`src/rtl/mem_access_arbiter_if.sv`:
```
// Signal bundle between the data-RAM arbiter, its two requesters (pipeline P and
// debug D) and the RAM register block. The arbiter uses the slave view.
interface mem_access_arbiter_if #(
  parameter int ADDR_W = 16,
  parameter int DATA_W = 32
);
  logic              P_REQ;
  logic              P_READ_WRN;
  logic [ADDR_W-1:0] P_ADDR;
  logic [DATA_W-1:0] P_WDATA;
  logic              P_GNT;
  logic              P_STALL;
  logic              P_RVALID;
  logic [DATA_W-1:0] P_RDATA;

  logic              D_REQ;
  logic              D_READ_WRN;
  logic [ADDR_W-1:0] D_ADDR;
  logic [DATA_W-1:0] D_WDATA;
  logic              D_GNT;
  logic              D_RVALID;
  logic [DATA_W-1:0] D_RDATA;

  logic              MEM_ACCESS_READ_WRN;
  logic [ADDR_W-1:0] MEM_ACCESS_ADDRESS_BUS;
  logic [DATA_W-1:0] MEM_ACCESS_DATA_OUT_BUS;
  logic [DATA_W-1:0] MEM_ACCESS_DATA_IN_BUS;

  modport slave (
    input  P_REQ, P_READ_WRN, P_ADDR, P_WDATA,
    output P_GNT, P_STALL, P_RVALID, P_RDATA,
    input  D_REQ, D_READ_WRN, D_ADDR, D_WDATA,
    output D_GNT, D_RVALID, D_RDATA,
    output MEM_ACCESS_READ_WRN, MEM_ACCESS_ADDRESS_BUS, MEM_ACCESS_DATA_OUT_BUS,
    input  MEM_ACCESS_DATA_IN_BUS
  );

  modport master (
    output P_REQ, P_READ_WRN, P_ADDR, P_WDATA,
    input  P_GNT, P_STALL, P_RVALID, P_RDATA,
    output D_REQ, D_READ_WRN, D_ADDR, D_WDATA,
    input  D_GNT, D_RVALID, D_RDATA,
    input  MEM_ACCESS_READ_WRN, MEM_ACCESS_ADDRESS_BUS, MEM_ACCESS_DATA_OUT_BUS,
    output MEM_ACCESS_DATA_IN_BUS
  );
endinterface

```
`src/rtl/mem_access_arbiter.sv`:
```
// Two-port arbiter for the single-port data RAM: fixed priority to the pipeline,
// with a starvation guard that hands the debug port one forced grant.
module mem_access_arbiter #(
  parameter int ADDR_W       = 16,
  parameter int DATA_W       = 32,
  parameter int STARVE_LIMIT = 4
) (
  input logic                 CK_REF,
  input logic                 RST_N,
  mem_access_arbiter_if.slave bus
);

  typedef enum logic { PRI_P, PRI_D } pri_e;
  typedef enum logic { PORT_P, PORT_D } port_e;

  typedef struct packed {
    logic  valid;
    port_e port;
  } tag_t;

  localparam int CNT_W = $clog2(STARVE_LIMIT + 1);
  typedef logic [CNT_W-1:0] cnt_t;
  localparam cnt_t CNT_TRIP = cnt_t'(STARVE_LIMIT - 1);
  localparam cnt_t CNT_MAX  = cnt_t'(STARVE_LIMIT);

  pri_e              state_q, state_d;
  cnt_t              cnt_q, cnt_d;
  logic              p_gnt, d_gnt, d_denied;
  tag_t              tag_in, tag1_q, tag2_q;
  logic              rw_q;
  logic [ADDR_W-1:0] addr_q;
  logic [DATA_W-1:0] dout_q;

  always_comb begin
    // NOTE: every signal written here gets a default first, so no path infers a latch.
    p_gnt   = 1'b0;
    d_gnt   = 1'b0;
    state_d = state_q;
    cnt_d   = '0;

    // Grants are held low while reset is asserted, regardless of requests.
    if (RST_N) begin
      if (state_q == PRI_P) begin
        if (bus.P_REQ)      p_gnt = 1'b1;
        else if (bus.D_REQ) d_gnt = 1'b1;
      end else begin
        if (bus.D_REQ)      d_gnt = 1'b1;
        else if (bus.P_REQ) p_gnt = 1'b1;
      end
    end

    d_denied = bus.D_REQ & ~d_gnt;
    if (d_denied) cnt_d = (cnt_q == CNT_MAX) ? cnt_q : cnt_q + cnt_t'(1);

    // Reaching the trip count while still denied gives D the next cycle.
    if (state_q == PRI_P) begin
      if (d_denied && cnt_q >= CNT_TRIP) state_d = PRI_D;
    end else begin
      if (d_gnt || !bus.D_REQ) state_d = PRI_P;
    end

    tag_in.valid = (p_gnt & bus.P_READ_WRN) | (d_gnt & bus.D_READ_WRN);
    tag_in.port  = d_gnt ? PORT_D : PORT_P;
  end

  always_ff @(posedge CK_REF or negedge RST_N) begin
    if (!RST_N) begin
      state_q <= PRI_P;
      cnt_q   <= '0;
      tag1_q  <= '0;
      tag2_q  <= '0;
      rw_q    <= 1'b1;
      addr_q  <= '0;
      dout_q  <= '0;
    end else begin
      // NOTE: non-blocking so every register samples the pre-edge values.
      state_q <= state_d;
      cnt_q   <= cnt_d;
      tag1_q  <= tag_in;
      tag2_q  <= tag1_q;
      if (p_gnt) begin
        rw_q   <= bus.P_READ_WRN;
        addr_q <= bus.P_ADDR;
        if (!bus.P_READ_WRN) dout_q <= bus.P_WDATA;
      end else if (d_gnt) begin
        rw_q   <= bus.D_READ_WRN;
        addr_q <= bus.D_ADDR;
        if (!bus.D_READ_WRN) dout_q <= bus.D_WDATA;
      end else begin
        // Idle cycles park the bus in read mode; address and data hold.
        rw_q <= 1'b1;
      end
    end
  end

  assign bus.P_GNT    = p_gnt;
  assign bus.D_GNT    = d_gnt;
  assign bus.P_STALL  = bus.P_REQ & ~p_gnt;
  assign bus.P_RVALID = tag2_q.valid && (tag2_q.port == PORT_P);
  assign bus.D_RVALID = tag2_q.valid && (tag2_q.port == PORT_D);
  assign bus.P_RDATA  = bus.MEM_ACCESS_DATA_IN_BUS;
  assign bus.D_RDATA  = bus.MEM_ACCESS_DATA_IN_BUS;

  assign bus.MEM_ACCESS_READ_WRN     = rw_q;
  assign bus.MEM_ACCESS_ADDRESS_BUS  = addr_q;
  assign bus.MEM_ACCESS_DATA_OUT_BUS = dout_q;

endmodule

```
`src/flat_wrapper.sv`:
```
// flat-port wrapper written by rule: the top's interface ports become plain ports
module mem_access_arbiter_flat 
#(
  parameter int ADDR_W       = 16,
  parameter int DATA_W       = 32,
  parameter int STARVE_LIMIT = 4
)
  (CK_REF, RST_N, bus_P_REQ, bus_P_READ_WRN, bus_P_ADDR, bus_P_WDATA, bus_P_GNT, bus_P_STALL, bus_P_RVALID, bus_P_RDATA, bus_D_REQ, bus_D_READ_WRN, bus_D_ADDR, bus_D_WDATA, bus_D_GNT, bus_D_RVALID, bus_D_RDATA, bus_MEM_ACCESS_READ_WRN, bus_MEM_ACCESS_ADDRESS_BUS, bus_MEM_ACCESS_DATA_OUT_BUS, bus_MEM_ACCESS_DATA_IN_BUS);
  mem_access_arbiter_if #(.ADDR_W(ADDR_W), .DATA_W(DATA_W)) bus_i ();
  input logic CK_REF;
  input logic RST_N;
  input wire logic [$bits(bus_i.P_REQ)-1:0] bus_P_REQ;
  input wire logic [$bits(bus_i.P_READ_WRN)-1:0] bus_P_READ_WRN;
  input wire logic [$bits(bus_i.P_ADDR)-1:0] bus_P_ADDR;
  input wire logic [$bits(bus_i.P_WDATA)-1:0] bus_P_WDATA;
  output wire logic [$bits(bus_i.P_GNT)-1:0] bus_P_GNT;
  output wire logic [$bits(bus_i.P_STALL)-1:0] bus_P_STALL;
  output wire logic [$bits(bus_i.P_RVALID)-1:0] bus_P_RVALID;
  output wire logic [$bits(bus_i.P_RDATA)-1:0] bus_P_RDATA;
  input wire logic [$bits(bus_i.D_REQ)-1:0] bus_D_REQ;
  input wire logic [$bits(bus_i.D_READ_WRN)-1:0] bus_D_READ_WRN;
  input wire logic [$bits(bus_i.D_ADDR)-1:0] bus_D_ADDR;
  input wire logic [$bits(bus_i.D_WDATA)-1:0] bus_D_WDATA;
  output wire logic [$bits(bus_i.D_GNT)-1:0] bus_D_GNT;
  output wire logic [$bits(bus_i.D_RVALID)-1:0] bus_D_RVALID;
  output wire logic [$bits(bus_i.D_RDATA)-1:0] bus_D_RDATA;
  output wire logic [$bits(bus_i.MEM_ACCESS_READ_WRN)-1:0] bus_MEM_ACCESS_READ_WRN;
  output wire logic [$bits(bus_i.MEM_ACCESS_ADDRESS_BUS)-1:0] bus_MEM_ACCESS_ADDRESS_BUS;
  output wire logic [$bits(bus_i.MEM_ACCESS_DATA_OUT_BUS)-1:0] bus_MEM_ACCESS_DATA_OUT_BUS;
  input wire logic [$bits(bus_i.MEM_ACCESS_DATA_IN_BUS)-1:0] bus_MEM_ACCESS_DATA_IN_BUS;
  assign bus_i.P_REQ = bus_P_REQ;
  assign bus_i.P_READ_WRN = bus_P_READ_WRN;
  assign bus_i.P_ADDR = bus_P_ADDR;
  assign bus_i.P_WDATA = bus_P_WDATA;
  assign bus_P_GNT = bus_i.P_GNT;
  assign bus_P_STALL = bus_i.P_STALL;
  assign bus_P_RVALID = bus_i.P_RVALID;
  assign bus_P_RDATA = bus_i.P_RDATA;
  assign bus_i.D_REQ = bus_D_REQ;
  assign bus_i.D_READ_WRN = bus_D_READ_WRN;
  assign bus_i.D_ADDR = bus_D_ADDR;
  assign bus_i.D_WDATA = bus_D_WDATA;
  assign bus_D_GNT = bus_i.D_GNT;
  assign bus_D_RVALID = bus_i.D_RVALID;
  assign bus_D_RDATA = bus_i.D_RDATA;
  assign bus_MEM_ACCESS_READ_WRN = bus_i.MEM_ACCESS_READ_WRN;
  assign bus_MEM_ACCESS_ADDRESS_BUS = bus_i.MEM_ACCESS_ADDRESS_BUS;
  assign bus_MEM_ACCESS_DATA_OUT_BUS = bus_i.MEM_ACCESS_DATA_OUT_BUS;
  assign bus_i.MEM_ACCESS_DATA_IN_BUS = bus_MEM_ACCESS_DATA_IN_BUS;
  mem_access_arbiter #(.ADDR_W(ADDR_W), .DATA_W(DATA_W), .STARVE_LIMIT(STARVE_LIMIT)) u_core (.CK_REF(CK_REF), .RST_N(RST_N), .bus(bus_i));
endmodule
```
`config.mk`:
```
export PLATFORM = asap7
export DESIGN_NAME = mem_access_arbiter_flat
export DESIGN_NICKNAME = d
export VERILOG_FILES = /design/src/rtl/mem_access_arbiter_if.sv /design/src/rtl/mem_access_arbiter.sv /design/src/flat_wrapper.sv
export SDC_FILE = /design/constraint.sdc
export NUM_CORES = 1
export LEC_CHECK = 0
export BUFFER_PORTS_ARGS = -buffer_cell BUFx2_ASAP7_75t_R
export CAP_MARGIN = 30
export CORE_UTILIZATION = 40
export CORNER = WC
export DETAILED_ROUTE_END_ITERATION = 12
export GPL_TIMING_DRIVEN = 0
export PLACE_DENSITY = 0.83
export SLEW_MARGIN = 40
export SYNTH_ARGS = -nofsm -noshare
export SYNTH_HDL_FRONTEND = slang
export SYNTH_SLANG_ARGS = --single-unit
```
`constraint.sdc`:
```
# times in ps, capacitances in fF
create_clock -name CK_REF -period 650 [get_ports CK_REF]
set_clock_uncertainty 5 [all_clocks]
set_input_delay 97.5 -clock CK_REF [delete_from_list [all_inputs] [get_ports CK_REF]]
set_output_delay 97.5 -clock CK_REF [all_outputs]
set_load 5 [all_outputs]
```
# --- Yosys cells after proc, flatten, opt, wreduce, memory -nomap -nowiden ---
# Index checks and enable logic that the tools add are counted.
word_totals:
  memories: 0
  input_bits: 134
  out_inout_bits: 118
  romBits: 0
  ff_bits: 57
  latch_bits: 0
  ramBits: 0
  elab_cells: 52
op_classes:
  n_addsub: 1
  n_reduce_logical: 7
  n_lt_le_gt_ge: 1
  n_eq_ne: 4
  multipliers: 0
  n_mux: 22
  bitwise: 8
  div_mod_pow: 0
  shifts: 0
ops:
  columns: ["cell", "count"]
  rows:
  - ["32-bit two-way mux", 4]
  - ["16-bit two-way mux", 2]
  - ["1-bit two-way mux", 14]
  - ["3-bit two-way mux", 2]
  - ["1-bit bitwise AND", 4]
  - ["2-bit != test, second input constant", 2]
  - ["3-bit by 1-bit adder with 3-bit output, second input constant", 1]
  - ["3-bit equality test, second input constant", 1]
  - ["3-bit by 2-bit greater-or-equal comparator with 1-bit output, second input constant", 1]
  - ["1-bit logical AND", 3]
  - ["1-bit inverter", 3]
  - ["3-bit AND reduction", 1]
  - ["2-bit by 1-bit != test with 1-bit output, second input constant", 1]
  - ["2-bit nonzero test", 1]
  - ["1-bit zero test", 1]
  - ["1-bit logical OR", 1]
  - ["1-bit bitwise OR", 1]

# --- Depth between registers and ports, before layout ---
# Gate-level depths: netlist (run 1).
logic_depth:
  ltp_word: 9
  depth_mapped: 6
  depth_no_buf: 5

# --- Worst setup path before layout (run 1) ---
# Ideal clock, no wire load.
synth_path:
  kind: "register -> output"
  startpoint: "register u_core.state_q"
  endpoint: "output bus_P_STALL"
  arrival_ps: 283.6
  path_slack_ps: 263.9
  path_stages_with_launch: 4
  required_ps: 547.5
  path_buffers: 1
  cell_sequence: "DFFASRHQNx1 -> OAI21x1 -> BUFx2 -> AND2x2"
synth_via:
  elab_chain_len: 4
synth_rtl:
  columns: ["item", "line_no", "source"]
  rows:
  - ["start: declaration", "mem_access_arbiter.sv:26", "pri_e state_q, state_d;"]
  - ["start signal: assignment", "mem_access_arbiter.sv:77", "state_q <= state_d;"]
  - ["1-bit two-way mux", "mem_access_arbiter.sv:43", "if (state_q == PRI_P) begin"]
  - ["1-bit two-way mux", "mem_access_arbiter.sv:42", "if (RST_N) begin"]
  - ["1-bit inverter", "mem_access_arbiter.sv:98", "assign bus.P_STALL = bus.P_REQ & ~p_gnt;"]
  - ["1-bit bitwise AND", "mem_access_arbiter.sv:98", null]
  - ["end: declaration", "flat_wrapper.sv:17", "output wire logic [$bits(bus_i.P_STALL)-1:0] bus_P_STALL;"]
# Every way passes these cells.

# --- Final worst setup path (run 1) ---
layout_path:
  startpoint: "input RST_N"
  endpoint: "output bus_P_STALL"
layout_via:
  elab_chain_len: 3
layout_rtl:
  columns: ["item", "line_no", "source"]
  rows:
  - ["start: declaration", "flat_wrapper.sv:11", "input logic RST_N;"]
  - ["1-bit two-way mux", "mem_access_arbiter.sv:42", null]
  - ["1-bit inverter", "mem_access_arbiter.sv:98", null]
  - ["1-bit bitwise AND", "mem_access_arbiter.sv:98", null]
# Every way passes these cells.

==> metrics.txt, run 1 <==
# TYPE chip_impl_metric gauge
chip_impl_info{name="status",value="complete, no violations"} 1
chip_impl_metric{name="numCtsBuffers",unit=""} 9
chip_impl_metric{name="p_sw_share",unit="%"} 37.70
chip_impl_metric{name="worst_reg2reg_path_depth",unit=""} 6
chip_impl_metric{name="sequentialPowerShare",unit="%"} 36.3
chip_impl_info{name="rr_startpoint",value="u_core.state_q"} 1
chip_impl_metric{name="syn-mean-instance-area",unit="µm²"} 0.1223
chip_impl_metric{name="vias_after_detailed_routing",unit=""} 4370
chip_impl_metric{name="fin_area",unit="µm²"} 73.86
chip_impl_metric{name="fill_cells",unit=""} 678
chip_impl_metric{name="cts.reportedPaths.clkPinSlew",unit="ps"} 31
chip_impl_metric{name="clk_path_buf_depth",unit=""} 2
chip_impl_info{name="timing.critical_path.from_type",value="input port"} 1
chip_impl_metric{name="area_delta_synth_final",unit="%"} 45.91
chip_impl_metric{name="maxSlewHeadroom",unit="%"} 55.01
chip_impl_metric{name="power.internal",unit="mW"} 0.1667
chip_impl_metric{name="drv.max_cap_violation_count",unit=""} 0
chip_impl_metric{name="final.hold.worst_slack",unit="ps"} 28.55
chip_impl_metric{name="h-tree-depth",unit=""} 3
chip_impl_metric{name="final_layout_size_suffix_gt1_share",unit="%"} 54.10
chip_impl_metric{name="synthDominantCellAreaShare",unit="%"} 42.68
chip_impl_metric{name="netlist_instances",unit=""} 414
chip_impl_info{name="cts_tree",value="done"} 1
chip_impl_metric{name="detailed_place.area",unit="µm²"} 72.00
chip_impl_metric{name="netlist_area",unit="µm²"} 50.62
chip_impl_metric{name="tritoncts_num_sinks",unit=""} 57
chip_impl_metric{name="design.final.nets",unit=""} 837
chip_impl_metric{name="setup-violations-final",unit=""} 0
chip_impl_metric{name="pwr-share-clk",unit="%"} 24.6
chip_impl_metric{name="drt.antenna.violating_nets",unit=""} 0
chip_impl_metric{name="fmaxAchievable",unit="MHz"} 1772
chip_impl_metric{name="first_pass_grt_wire_length",unit="µm"} 2097
chip_impl_metric{name="yosys_register_bits",unit=""} 57
chip_impl_info{name="rsz0062_at_grt",value="no"} 1
chip_impl_metric{name="post-route-worst-setup-slack",unit="ps"} 85.73
chip_impl_metric{name="synth-seq-area-share",unit="%"} 42.68
chip_impl_metric{name="leakage_power_of_the_design",unit="nW"} 723.4
chip_impl_metric{name="cts.repair_timing.setup_buffer_count",unit=""} 0
chip_impl_metric{name="rows",unit=""} 41
chip_impl_metric{name="dieArea",unit="µm²"} 175.5
chip_impl_metric{name="dr.first_iter.drc_count",unit=""} 69
chip_impl_metric{name="critPathArrivalTime",unit="ps"} 462
chip_impl_metric{name="finalMaxSlewViolations",unit=""} 0
chip_impl_metric{name="worst-slew-pin-transition",unit="ps"} 144.0
chip_impl_metric{name="wl_m2",unit="µm"} 437
chip_impl_metric{name="post_drt_via_cell_ratio",unit=""} 5.532
chip_impl_info{name="cts.root.buffer_cell",value="BUFx4_ASAP7_75t_R"} 1
chip_impl_metric{name="drt_first_pass_iters",unit=""} 3
chip_impl_metric{name="period_share",unit="%"} 86.81
chip_impl_metric{name="gpl.final_weighted_congestion",unit=""} 0.5543
chip_impl_metric{name="sum_of_m3_wire_segment_lengths_after_detailed_routing",unit="µm"} 599
chip_impl_metric{name="antenna_cells",unit=""} 0
chip_impl_metric{name="fin_crit",unit="ps"} 564.3
chip_impl_metric{name="post-dp-hpwl",unit="µm"} 1149
chip_impl_metric{name="wl_per_cell",unit="µm"} 1.691
chip_impl_metric{name="maximum_number_of_pins_on_one_net_before_global_route_repair",unit=""} 29
chip_impl_info{name="critical_path_class",value="in2out"} 1
chip_impl_metric{name="die_h",unit="µm"} 13.25
chip_impl_metric{name="global_route.overflow_total",unit=""} 0
chip_impl_metric{name="netlist-cell-type-count",unit=""} 20
chip_impl_info{name="synth_area_leader_cell",value="DFFASRHQNx1_ASAP7_75t_R"} 1
chip_impl_metric{name="drc_errors",unit=""} 0
chip_impl_info{name="timing.rr.end",value="u_core.bus.MEM_ACCESS_DATA_OUT_BUS[10]"} 1
chip_impl_metric{name="synth-warning-count",unit=""} 1
chip_impl_metric{name="floorplan.initialDensity",unit="%"} 40.91
chip_impl_info{name="synth_area_leaders",value="DFFASRHQNx1_ASAP7_75t_R (43%), OA211x2_ASAP7_75t_R (12%), AOI21x1_ASAP7_75t_R (11%), BUFx2_ASAP7_75t_R (11%), INVx1_ASAP7_75t_R (9.1%)"} 1
chip_impl_metric{name="power.switching",unit="mW"} 0.1013
chip_impl_metric{name="regToRegSetupSlack",unit="ps"} 241
chip_impl_metric{name="core",unit="µm²"} 123.7
chip_impl_metric{name="postRouteWirelength",unit="µm"} 1336
chip_impl_info{name="worstSetupEndpointType",value="primary output"} 1
chip_impl_metric{name="number_of_hold_slack_violations_in_the_final_timing_report",unit=""} 0
chip_impl_metric{name="cellPowerDensity",unit="nW/µm²"} 3639
chip_impl_metric{name="die-width",unit="µm"} 13.25
chip_impl_metric{name="worst-path-max-fanout",unit=""} 28
chip_impl_metric{name="irDropWorstVdd",unit="mV"} 2.164
chip_impl_metric{name="boundaryPins",unit=""} 252
chip_impl_metric{name="number_of_global_route_vias_before_repair",unit=""} 4554
chip_impl_metric{name="comb_power_share",unit="%"} 39.1
chip_impl_info{name="hp-class",value="in2async"} 1
chip_impl_metric{name="required",unit="ps"} 548
chip_impl_metric{name="routed-wl-m4",unit="µm"} 168
chip_impl_metric{name="grt_use_total",unit="%"} 9.229
chip_impl_metric{name="place.port_buffers",unit=""} 219
chip_impl_metric{name="post-place-ws",unit="ps"} 105.5
chip_impl_metric{name="clk-insertion-delay-late",unit="ps"} 87
## state kept, by name (all words and copies together) (netlist names)
name / count
u_core.bus.MEM_ACCESS_ADDRESS_BUS: 16
u_core.state_q: 1
u_core.cnt_q: 3
u_core.tag2_q: 2
u_core.tag1_q: 2
u_core.bus.MEM_ACCESS_READ_WRN: 1
u_core.bus.MEM_ACCESS_DATA_OUT_BUS: 32
## synth_stat cells
master,n
INVx2_ASAP7_75t_R,2
BUFx4f_ASAP7_75t_R,2
AND2x4_ASAP7_75t_R,1
NAND2x1_ASAP7_75t_R,49
AO22x2_ASAP7_75t_R,1
TIEHIx1_ASAP7_75t_R,1
BUFx3_ASAP7_75t_R,1
NOR2x1_ASAP7_75t_R,1
OR3x1_ASAP7_75t_R,1
INVx1_ASAP7_75t_R,105
OA211x2_ASAP7_75t_R,51
OAI21x1_ASAP7_75t_R,3
AND2x2_ASAP7_75t_R,4
AOI21x1_ASAP7_75t_R,49
BUFx2_ASAP7_75t_R,75
AND3x1_ASAP7_75t_R,3
OA21x2_ASAP7_75t_R,2
BUFx6f_ASAP7_75t_R,5
DFFASRHQNx1_ASAP7_75t_R,57
XOR2x2_ASAP7_75t_R,1
## critical path: stages
cell,delay [ps]
BUFx2_ASAP7_75t_R,20
BUFx5_ASAP7_75t_R,51
BUFx16f_ASAP7_75t_R,50
AND2x4_ASAP7_75t_R,34
OAI21x1_ASAP7_75t_R,49
BUFx2_ASAP7_75t_R,69
AND2x2_ASAP7_75t_R,39
BUFx2_ASAP7_75t_R,42
## layout make-up
class                   instances  area (µm²)  area share (%)
clock inverters                 1     0.07290         0.09870
plain buffers                  83       6.517           8.824
flip-flops and latches         57       21.61           29.25
multi-input cells             166       17.74           24.02
tie cells                      57       2.493           3.375
inverters                     107       4.709           6.376
clock buffers                  15       1.720           2.329
well taps                      82       2.391           3.237
repair buffers                222       16.61           22.48
## power groups by stage
| stage | logic (mW) | clock network [mW] | registers (mW) |
|---|---|---|---|
| floorplan | 0.0700 | 0 | 0.0979 |
| global placement | 0.104 | 0 | 0.0991 |
| detailed placement | 0.106 | 0 | 0.0994 |
| CTS | 0.106 | 0.0670 | 0.0977 |
| global route | 0.110 | 0.0699 | 0.0986 |
| finish | 0.105 | 0.0660 | 0.0976 |
## metal layers
layer,GRT usage (%),part of all wire (%),up-vias
M7,0,0,-
M6,0,0,0
M5,5.664,9.7,0
M4,5.352,13,142
M3,17.54,45,344
M2,17.40,33,2147
M1,-,-,1737
## logic make-up (layout without fill, tap and decap cells)
logic type      Yosys count  in the layout  share of synthesized area, %
compound gates          106            106                         24.42
xor+xnor                  1              1                        0.3168
buf+inv                 190            428                         22.18
flops                    57             57                         42.68
other cells               1             57                       0.08641
simple gates             59             59                         10.31
## per-stage QoR
| step | utilization (%) | setup TNS (ps) | cells | power (mW) |
|---|---|---|---|---|
| finish | 59.69 | 0 | 790 | 0.2688 |
| CTS | 59.63 | 0 | 789 | 0.2708 |
| detailed placement | 58.18 | 0 | 773 | 0.2053 |
| floorplan | - | 0 | 470 | 0.1679 |
| global placement | 57.72 | -51.81 | 771 | 0.2030 |
| global route | 59.69 | 0 | 790 | 0.2785 |
## timing repair
item	CTS	global route
gates resized for setup	0	0
hold buffers	0	1
hold endpoints to repair	0	1
## worst max-delay path by stage
stage | startpoint | end | slack, ps | cells past startpoint
finish | RST_N | bus_P_STALL | 86 | 8
detailed placement | RST_N | bus_P_STALL | 105 | 7
global route | RST_N | bus_P_STALL | 64 | 8
floorplan | u_core.state_q | bus_P_STALL | 264 | 3
global placement | RST_N | bus_P_STALL | -31 | 6
CTS | u_core.state_q | bus_P_STALL | 93 | 4
## layout by cell type (no fill, tap or decap), drive strengths merged
cell	synthesis	final
BUF	83	320
INV	107	108
DFFASRHQN	57	57
TIEHI	1	57
OA211	51	51
NAND2	49	49
AOI21	49	49
AND2	5	5
OAI21	3	3
AND3	3	3
OA21	2	2
AO22	1	1
NOR2	1	1
XOR2	1	1
OR3	1	1
Note: power is estimated with default switching activity, not from simulation.
==> run 2, diff against run 1 <==
--- a/config.mk
+++ b/config.mk
@@ -5,13 +5,16 @@
 export SDC_FILE = /design/constraint.sdc
 export NUM_CORES = 1
 export LEC_CHECK = 0
+export ABC_CLOCK_PERIOD_IN_PS = 650
 export BUFFER_PORTS_ARGS = -buffer_cell BUFx2_ASAP7_75t_R
 export CAP_MARGIN = 30
-export CORE_UTILIZATION = 40
+export CELL_PAD_IN_SITES_DETAIL_PLACEMENT = 1
+export CELL_PAD_IN_SITES_GLOBAL_PLACEMENT = 1
+export CORE_UTILIZATION = 35
 export CORNER = WC
 export DETAILED_ROUTE_END_ITERATION = 12
 export GPL_TIMING_DRIVEN = 0
-export PLACE_DENSITY = 0.83
+export PLACE_DENSITY = 0.95
 export SLEW_MARGIN = 40
 export SYNTH_ARGS = -nofsm -noshare
 export SYNTH_HDL_FRONTEND = slang
==> metrics.txt, run 2 (synthesized netlist as in run 1, its figures left out) <==
# TYPE chip_impl_metric gauge
chip_impl_info{name="rsz0062_at_grt",value="no"} 1
chip_impl_metric{name="dr.first_iter.drc_count",unit=""} 112
chip_impl_metric{name="finalMaxSlewViolations",unit=""} 0
chip_impl_metric{name="h-tree-depth",unit=""} 3
chip_impl_metric{name="final.hold.worst_slack",unit="ps"} 21.33
chip_impl_metric{name="boundaryPins",unit=""} 252
chip_impl_metric{name="routed-wl-m4",unit="µm"} 192
chip_impl_metric{name="die-width",unit="µm"} 14.03
chip_impl_metric{name="cts.repair_timing.setup_buffer_count",unit=""} 0
chip_impl_metric{name="number_of_hold_slack_violations_in_the_final_timing_report",unit=""} 0
chip_impl_metric{name="cellPowerDensity",unit="nW/µm²"} 3627
chip_impl_metric{name="power.switching",unit="mW"} 0.1022
chip_impl_metric{name="grt_use_total",unit="%"} 9.411
chip_impl_metric{name="period_share",unit="%"} 86.57
chip_impl_metric{name="post-dp-hpwl",unit="µm"} 1297
chip_impl_info{name="slowest_cell_on_the_critical_path",value="BUFx2_ASAP7_75t_R"} 1
chip_impl_metric{name="drt.antenna.violating_nets",unit=""} 0
chip_impl_info{name="critPathTopFamily",value="buffers and inverters"} 1
chip_impl_metric{name="critPathArrivalTime",unit="ps"} 460
chip_impl_metric{name="number_of_global_route_vias_before_repair",unit=""} 4849
chip_impl_metric{name="critical_path.max_stage_delay",unit="ps"} 77
chip_impl_metric{name="post_drt_via_cell_ratio",unit=""} 5.671
chip_impl_info{name="critical_path_class",value="in2out"} 1
chip_impl_metric{name="fin_crit",unit="ps"} 562.7
chip_impl_metric{name="floorplan.initialDensity",unit="%"} 35.54
chip_impl_metric{name="required",unit="ps"} 548
chip_impl_info{name="final_common_cell",value="BUFx2_ASAP7_75t_R"} 1
chip_impl_info{name="worstSetupEndpointType",value="primary output"} 1
chip_impl_metric{name="p_sw_share",unit="%"} 37.99
chip_impl_metric{name="gpl.final_weighted_congestion",unit=""} 0.5752
chip_impl_info{name="cell_repeated_most_along_the_worst_path",value="BUFx2_ASAP7_75t_R"} 1
chip_impl_metric{name="layout.core_utilization",unit="%"} 52.06
chip_impl_metric{name="maxSlewHeadroom",unit="%"} 55.34
chip_impl_metric{name="clk_path_buf_depth",unit=""} 2
chip_impl_metric{name="clk-insertion-delay-late",unit="ps"} 88
chip_impl_metric{name="drv.max_cap_violation_count",unit=""} 0
chip_impl_metric{name="irDropWorstVdd",unit="mV"} 0.9077
chip_impl_metric{name="cts.reportedPaths.clkPinSlew",unit="ps"} 30
chip_impl_info{name="cts.root.buffer_cell",value="BUFx4_ASAP7_75t_R"} 1
chip_impl_metric{name="antenna_cells",unit=""} 0
chip_impl_metric{name="fin_area",unit="µm²"} 74.14
chip_impl_metric{name="post-route-worst-setup-slack",unit="ps"} 87.29
chip_impl_info{name="timing.critical_path.from_type",value="input port"} 1
chip_impl_metric{name="design.final.nets",unit=""} 837
chip_impl_info{name="status",value="complete, no violations"} 1
chip_impl_metric{name="leakage_power_of_the_design",unit="nW"} 725.6
chip_impl_metric{name="max_reg_flops",unit=""} 32
chip_impl_metric{name="numCtsBuffers",unit=""} 9
chip_impl_metric{name="drt_first_pass_iters",unit=""} 3
chip_impl_info{name="cts_tree",value="done"} 1
chip_impl_info{name="hp-class",value="in2async"} 1
chip_impl_metric{name="crit_buf_inv",unit=""} 5
chip_impl_metric{name="layoutNonFillerInstCount",unit=""} 796
chip_impl_metric{name="place_inst",unit=""} 779
chip_impl_metric{name="global_route.overflow_total",unit=""} 0
chip_impl_metric{name="maximum_number_of_pins_on_one_net_before_global_route_repair",unit=""} 31
chip_impl_metric{name="sequentialPowerShare",unit="%"} 36.3
chip_impl_info{name="layout.cells.most_common_list",value="BUFx2_ASAP7_75t_R (297), INVx1_ASAP7_75t_R (105), DFFASRHQNx1_ASAP7_75t_R (57), TIEHIx1_ASAP7_75t_R (57), OA211x2_ASAP7_75t_R (51)"} 1
chip_impl_metric{name="fmaxAchievable",unit="MHz"} 1777
chip_impl_metric{name="wl_m2",unit="µm"} 482
chip_impl_metric{name="worst-path-max-fanout",unit=""} 29
chip_impl_metric{name="worst-slew-pin-transition",unit="ps"} 142.9
chip_impl_metric{name="place.port_buffers",unit=""} 219
chip_impl_metric{name="sum_of_m3_wire_segment_lengths_after_detailed_routing",unit="µm"} 697
chip_impl_metric{name="detailed_place.area",unit="µm²"} 72.29
chip_impl_info{name="critical_path.cell_chain",value="BUFx2 > BUFx5 > BUFx16f > AND2x4 > OAI21x1 > BUFx2 > AND2x2 > BUFx2"} 1
chip_impl_metric{name="drc_errors",unit=""} 0
chip_impl_metric{name="total_power",unit="mW"} 0.2689
chip_impl_metric{name="power.internal",unit="mW"} 0.1660
chip_impl_metric{name="area_delta_synth_final",unit="%"} 46.46
chip_impl_metric{name="vias_after_detailed_routing",unit=""} 4514
chip_impl_metric{name="pwr-share-clk",unit="%"} 24.2
chip_impl_metric{name="tritoncts_num_sinks",unit=""} 57
chip_impl_metric{name="setup_total_negative_slack",unit="ps"} 0
chip_impl_metric{name="comb_power_share",unit="%"} 39.5
chip_impl_metric{name="setup-violations-final",unit=""} 0
chip_impl_metric{name="core",unit="µm²"} 142.4
chip_impl_metric{name="wl_per_cell",unit="µm"} 1.883
chip_impl_metric{name="dieArea",unit="µm²"} 196.7
chip_impl_metric{name="first_pass_grt_wire_length",unit="µm"} 2334
chip_impl_metric{name="postRouteWirelength",unit="µm"} 1499
chip_impl_metric{name="die_h",unit="µm"} 14.03
chip_impl_metric{name="rows",unit=""} 44
chip_impl_metric{name="final_layout_size_suffix_gt1_share",unit="%"} 54.10
chip_impl_metric{name="post-place-ws",unit="ps"} 121.2
==> run 2: changes by cell type in the layout (fill, tap and decap cells not counted) <==
cell,previous run,this run
INVx4_ASAP7_75t_R,0,1
BUFx8_ASAP7_75t_R,1,2
BUFx10_ASAP7_75t_R,3,1
BUFx16f_ASAP7_75t_R,1,2
INVx3_ASAP7_75t_R,1,0
==> run 2: what timing repair did <==
action,in CTS,in global routing
hold buffers,1,0
endpoints found under the hold margin,4,0
gates resized for setup,0,0
==> run 2: per-layer routing <==
layer	up-vias	GRT usage (%)	share of wire, %
M1	1737	-	-
M2	2270	17.19	32
M3	360	18.92	46
M4	147	5.225	13
M5	0	4.924	8.4
M6	0	0	0
M7	-	0	0
==> run 2: final cells by class <==
cell class / count / area (µm²)
tie: 57 / 2.493
buffer: 83 / 6.517
clock inverter: 1 / 0.08748
fill: 1152 / 68.28
multi-input combinational: 166 / 17.74
inverter: 107 / 4.709
clock buffer: 15 / 1.691
timing repair buffer: 222 / 16.72
sequential: 57 / 21.61
tap: 88 / 2.566
==> run 2: path summary, 6_finish.rpt <==
| check | endpoint | from | slack (ps) | cells after the start |
|---|---|---|---|---|
| worst max-delay path | bus_P_STALL | RST_N | 87 | 8 |
| worst min-delay path | u_core.bus.MEM_ACCESS_DATA_OUT_BUS[10] | RST_N | 21 | 2 |
| worst max register to register | u_core.bus.MEM_ACCESS_DATA_OUT_BUS[15] | u_core.state_q | 241 | 6 |
| worst min register to register | u_core.tag2_q[0] | u_core.tag1_q[0] | 61 | 1 |
| max in group asynchronous | u_core.bus.MEM_ACCESS_READ_WRN | RST_N | 535 | 3 |
| min in group CK_REF | u_core.tag1_q[1] | bus_D_READ_WRN | 33 | 2 |
==> run 2: power by group through the flow <==
stage / sequential [mW] / combinational (mW) / clock (mW)
detailed placement: 0.0995 / 0.107 / 0
finish: 0.0976 / 0.106 / 0.0650
floorplan: 0.0979 / 0.0700 / 0
CTS: 0.0978 / 0.107 / 0.0661
global route: 0.0987 / 0.111 / 0.0690
global placement: 0.0991 / 0.104 / 0
==> run 2: worst reg2reg max path, delay by kind of cell (launching register included) <==
family          cells  stage delay (ps)
buf+inv             2               95
simple gates        2               85
compound gates      2               77
flops               1              115
==> run 3, diff against run 2 <==
--- a/config.mk
+++ b/config.mk
@@ -5,16 +5,16 @@
 export SDC_FILE = /design/constraint.sdc
 export NUM_CORES = 1
 export LEC_CHECK = 0
-export ABC_CLOCK_PERIOD_IN_PS = 650
+export ABC_CLOCK_PERIOD_IN_PS = 590
 export BUFFER_PORTS_ARGS = -buffer_cell BUFx2_ASAP7_75t_R
 export CAP_MARGIN = 30
 export CELL_PAD_IN_SITES_DETAIL_PLACEMENT = 1
 export CELL_PAD_IN_SITES_GLOBAL_PLACEMENT = 1
-export CORE_UTILIZATION = 35
+export CORE_UTILIZATION = 32
 export CORNER = WC
 export DETAILED_ROUTE_END_ITERATION = 12
 export GPL_TIMING_DRIVEN = 0
-export PLACE_DENSITY = 0.95
+export PLACE_DENSITY = 0.9
 export SLEW_MARGIN = 40
 export SYNTH_ARGS = -nofsm -noshare
 export SYNTH_HDL_FRONTEND = slang
==> constraint.sdc (replaced) <==
# times in ps, capacitances in fF
create_clock -name CK_REF -period 590 [get_ports CK_REF]
set_clock_uncertainty 5 [all_clocks]
set_input_delay 88.5 -clock CK_REF [delete_from_list [all_inputs] [get_ports CK_REF]]
set_output_delay 88.5 -clock CK_REF [all_outputs]
set_load 5 [all_outputs]
==> metrics.txt, run 3 (synthesized netlist as in run 1, its figures left out) <==
# TYPE chip_impl_metric gauge
chip_impl_metric{name="die_h",unit="µm"} 14.58
chip_impl_metric{name="required",unit="ps"} 497
chip_impl_metric{name="place.port_buffers",unit=""} 219
chip_impl_info{name="final_common_cell",value="BUFx2_ASAP7_75t_R"} 1
chip_impl_metric{name="antenna_cells",unit=""} 0
chip_impl_metric{name="drv.max_cap_violation_count",unit=""} 0
chip_impl_metric{name="layout.area.seq",unit="µm²"} 21.61
chip_impl_metric{name="grt_use_total",unit="%"} 8.614
chip_impl_info{name="status",value="complete, no violations"} 1
chip_impl_metric{name="first_pass_grt_wire_length",unit="µm"} 2331
chip_impl_metric{name="boundaryPins",unit=""} 252
chip_impl_metric{name="grt.m2_usage",unit="%"} 15.78
chip_impl_metric{name="number_of_global_route_vias_before_repair",unit=""} 4891
chip_impl_metric{name="setup-violations-final",unit=""} 0
chip_impl_metric{name="finalMaxSlewViolations",unit=""} 0
chip_impl_metric{name="worst_reg2reg_path_depth",unit=""} 6
chip_impl_metric{name="clk_path_buf_depth",unit=""} 2
chip_impl_metric{name="die-width",unit="µm"} 14.58
chip_impl_metric{name="maximum_number_of_pins_on_one_net_before_global_route_repair",unit=""} 30
chip_impl_metric{name="area_delta_synth_final",unit="%"} 47.18
chip_impl_metric{name="globalRoutem3Util",unit="%"} 17.88
chip_impl_metric{name="dieArea",unit="µm²"} 212.5
chip_impl_metric{name="h-tree-depth",unit=""} 3
chip_impl_metric{name="use_m4",unit="%"} 4.524
chip_impl_metric{name="post-dp-hpwl",unit="µm"} 1322
chip_impl_info{name="critical_path_class",value="reg2out"} 1
chip_impl_metric{name="worst-path-max-fanout",unit=""} 10
chip_impl_metric{name="irDropWorstVdd",unit="mV"} 1.278
chip_impl_metric{name="drt_first_pass_iters",unit=""} 4
chip_impl_info{name="timing.critical_path.from_type",value="flip-flop"} 1
chip_impl_metric{name="critical_path.max_stage_delay",unit="ps"} 118
chip_impl_metric{name="routed-wl-m4",unit="µm"} 197
chip_impl_metric{name="worst-slew-pin-transition",unit="ps"} 139.4
chip_impl_info{name="grt.busiest_layer",value="M3"} 1
chip_impl_metric{name="tritoncts_num_sinks",unit=""} 57
chip_impl_metric{name="floorplan.initialDensity",unit="%"} 32.53
chip_impl_metric{name="fill_cells",unit=""} 1166
chip_impl_info{name="cell_repeated_most_along_the_worst_path",value="BUFx2_ASAP7_75t_R"} 1
chip_impl_metric{name="wl_m2",unit="µm"} 479
chip_impl_metric{name="final.hold.worst_slack",unit="ps"} 14.10
chip_impl_metric{name="detailed_place.area",unit="µm²"} 72.40
chip_impl_metric{name="postcts_resize_cnt",unit=""} 0
chip_impl_info{name="cts_tree",value="done"} 1
chip_impl_metric{name="numCtsBuffers",unit=""} 9
chip_impl_metric{name="wl_per_cell",unit="µm"} 1.890
chip_impl_metric{name="critPathArrivalTime",unit="ps"} 446
chip_impl_info{name="slowest_cell_on_the_critical_path",value="DFFASRHQNx1_ASAP7_75t_R"} 1
chip_impl_metric{name="fin_crit",unit="ps"} 539.2
chip_impl_metric{name="postRouteWirelength",unit="µm"} 1512
chip_impl_metric{name="gpl.final_weighted_congestion",unit=""} 0.5791
chip_impl_metric{name="dr.first_iter.drc_count",unit=""} 47
chip_impl_info{name="critical_path.cell_chain",value="OAI21x1 > BUFx2 > AND2x2 > BUFx2"} 1
chip_impl_metric{name="drt.antenna.violating_nets",unit=""} 0
chip_impl_metric{name="final_layout_size_suffix_gt1_share",unit="%"} 54.10
chip_impl_metric{name="period_share",unit="%"} 91.38
chip_impl_metric{name="leakage_power_of_the_design",unit="nW"} 731.7
chip_impl_info{name="hp-class",value="in2async"} 1
chip_impl_metric{name="drc_errors",unit=""} 0
chip_impl_info{name="cts.root.buffer_cell",value="BUFx4_ASAP7_75t_R"} 1
chip_impl_metric{name="fin_area",unit="µm²"} 74.50
chip_impl_metric{name="vias_after_detailed_routing",unit=""} 4504
chip_impl_metric{name="rows",unit=""} 46
chip_impl_metric{name="multi_input_area",unit="µm²"} 17.74
chip_impl_metric{name="maxSlewHeadroom",unit="%"} 56.43
chip_impl_info{name="layout.cells.most_common_list",value="BUFx2_ASAP7_75t_R (296), INVx1_ASAP7_75t_R (105), DFFASRHQNx1_ASAP7_75t_R (57), TIEHIx1_ASAP7_75t_R (57), OA211x2_ASAP7_75t_R (51)"} 1
chip_impl_metric{name="layoutNonFillerInstCount",unit=""} 800
chip_impl_metric{name="sum_of_m3_wire_segment_lengths_after_detailed_routing",unit="µm"} 705
chip_impl_metric{name="design.final.nets",unit=""} 837
chip_impl_metric{name="core",unit="µm²"} 155.6
chip_impl_metric{name="post_drt_via_cell_ratio",unit=""} 5.630
chip_impl_metric{name="clk-insertion-delay-late",unit="ps"} 86
chip_impl_metric{name="setup_total_negative_slack",unit="ps"} 0
chip_impl_metric{name="fmaxAchievable",unit="MHz"} 1855
chip_impl_metric{name="global_route.overflow_total",unit=""} 0
chip_impl_metric{name="max_reg_flops",unit=""} 32
chip_impl_metric{name="layout.core_utilization",unit="%"} 47.88
chip_impl_info{name="worstSetupEndpointType",value="primary output"} 1
chip_impl_metric{name="cellPowerDensity",unit="nW/µm²"} 4105
chip_impl_metric{name="place_inst",unit=""} 783
chip_impl_info{name="rsz0062_at_grt",value="no"} 1
chip_impl_metric{name="number_of_hold_slack_violations_in_the_final_timing_report",unit=""} 0
chip_impl_metric{name="regToRegSetupSlack",unit="ps"} 177
chip_impl_metric{name="cts.reportedPaths.clkPinSlew",unit="ps"} 30
==> run 3: cell types whose count changed in the layout (fill, tap and decap cells not counted), sizes merged <==
| cell | previous run | this run |
|---|---|---|
| INV | 108 | 107 |
| BUF | 320 | 321 |
==> run 3: stage by stage <==
step | setup WS, ps | total power [mW]
after floorplan | 212.9 | 0.1850
after global placement | -87.69 | 0.2242
after detailed placement | 77.47 | 0.2276
after CTS | 44.18 | 0.3083
after global routing | 24.67 | 0.3165
final | 50.85 | 0.3059
==> run 3: per-layer routing <==
metal | share of wire [%] | vias to the layer above
M1 | - | 1737
M2 | 32 | 2282
M3 | 47 | 348
M4 | 13 | 137
M5 | 8.5 | 0
M6 | 0 | 0
M7 | 0 | -
==> run 3: where the power goes <==
group	switching, mW	internal, mW	leakage, nW	total, mW
combinational	0.0700	0.0464	549	0.117
sequential	0.0113	0.0962	146	0.108
clock	0.0318	0.0494	36.1	0.0813
==> run 3: repair_timing <==
item,CTS,global route
hold endpoints to repair,7,0
setup buffers,0,0
hold buffers,1,0
==> run 3: worst max-delay path, delay by kind of cell, from the launching register on <==
family          cells  cell delay [ps]
buf+inv             2              118
flops               1              118
simple gates        1               41
compound gates      1               80
==> run 3: cell type report <==
class / count / area share [%]
Multi-Input combinational cell: 166 / 23.82
Sequential cell: 57 / 29.00
Tie cell: 57 / 3.346
Clock buffer: 16 / 2.720
Inverter: 107 / 6.321
Tap cell: 92 / 3.601
Buffer: 83 / 8.748
Timing Repair Buffer: 222 / 22.45
==> run 3: final timing paths <==
kind / startpoint / endpoint
setup reg to reg: u_core.state_q / u_core.bus.MEM_ACCESS_DATA_OUT_BUS[16]
max in group asynchronous: RST_N / u_core.bus.MEM_ACCESS_READ_WRN
hold reg to reg: u_core.tag1_q[0] / u_core.tag2_q[0]
hold / removal: RST_N / u_core.bus.MEM_ACCESS_DATA_OUT_BUS[9]
min in group CK_REF: bus_D_READ_WRN / u_core.tag1_q[1]
setup / recovery: u_core.state_q / bus_P_STALL
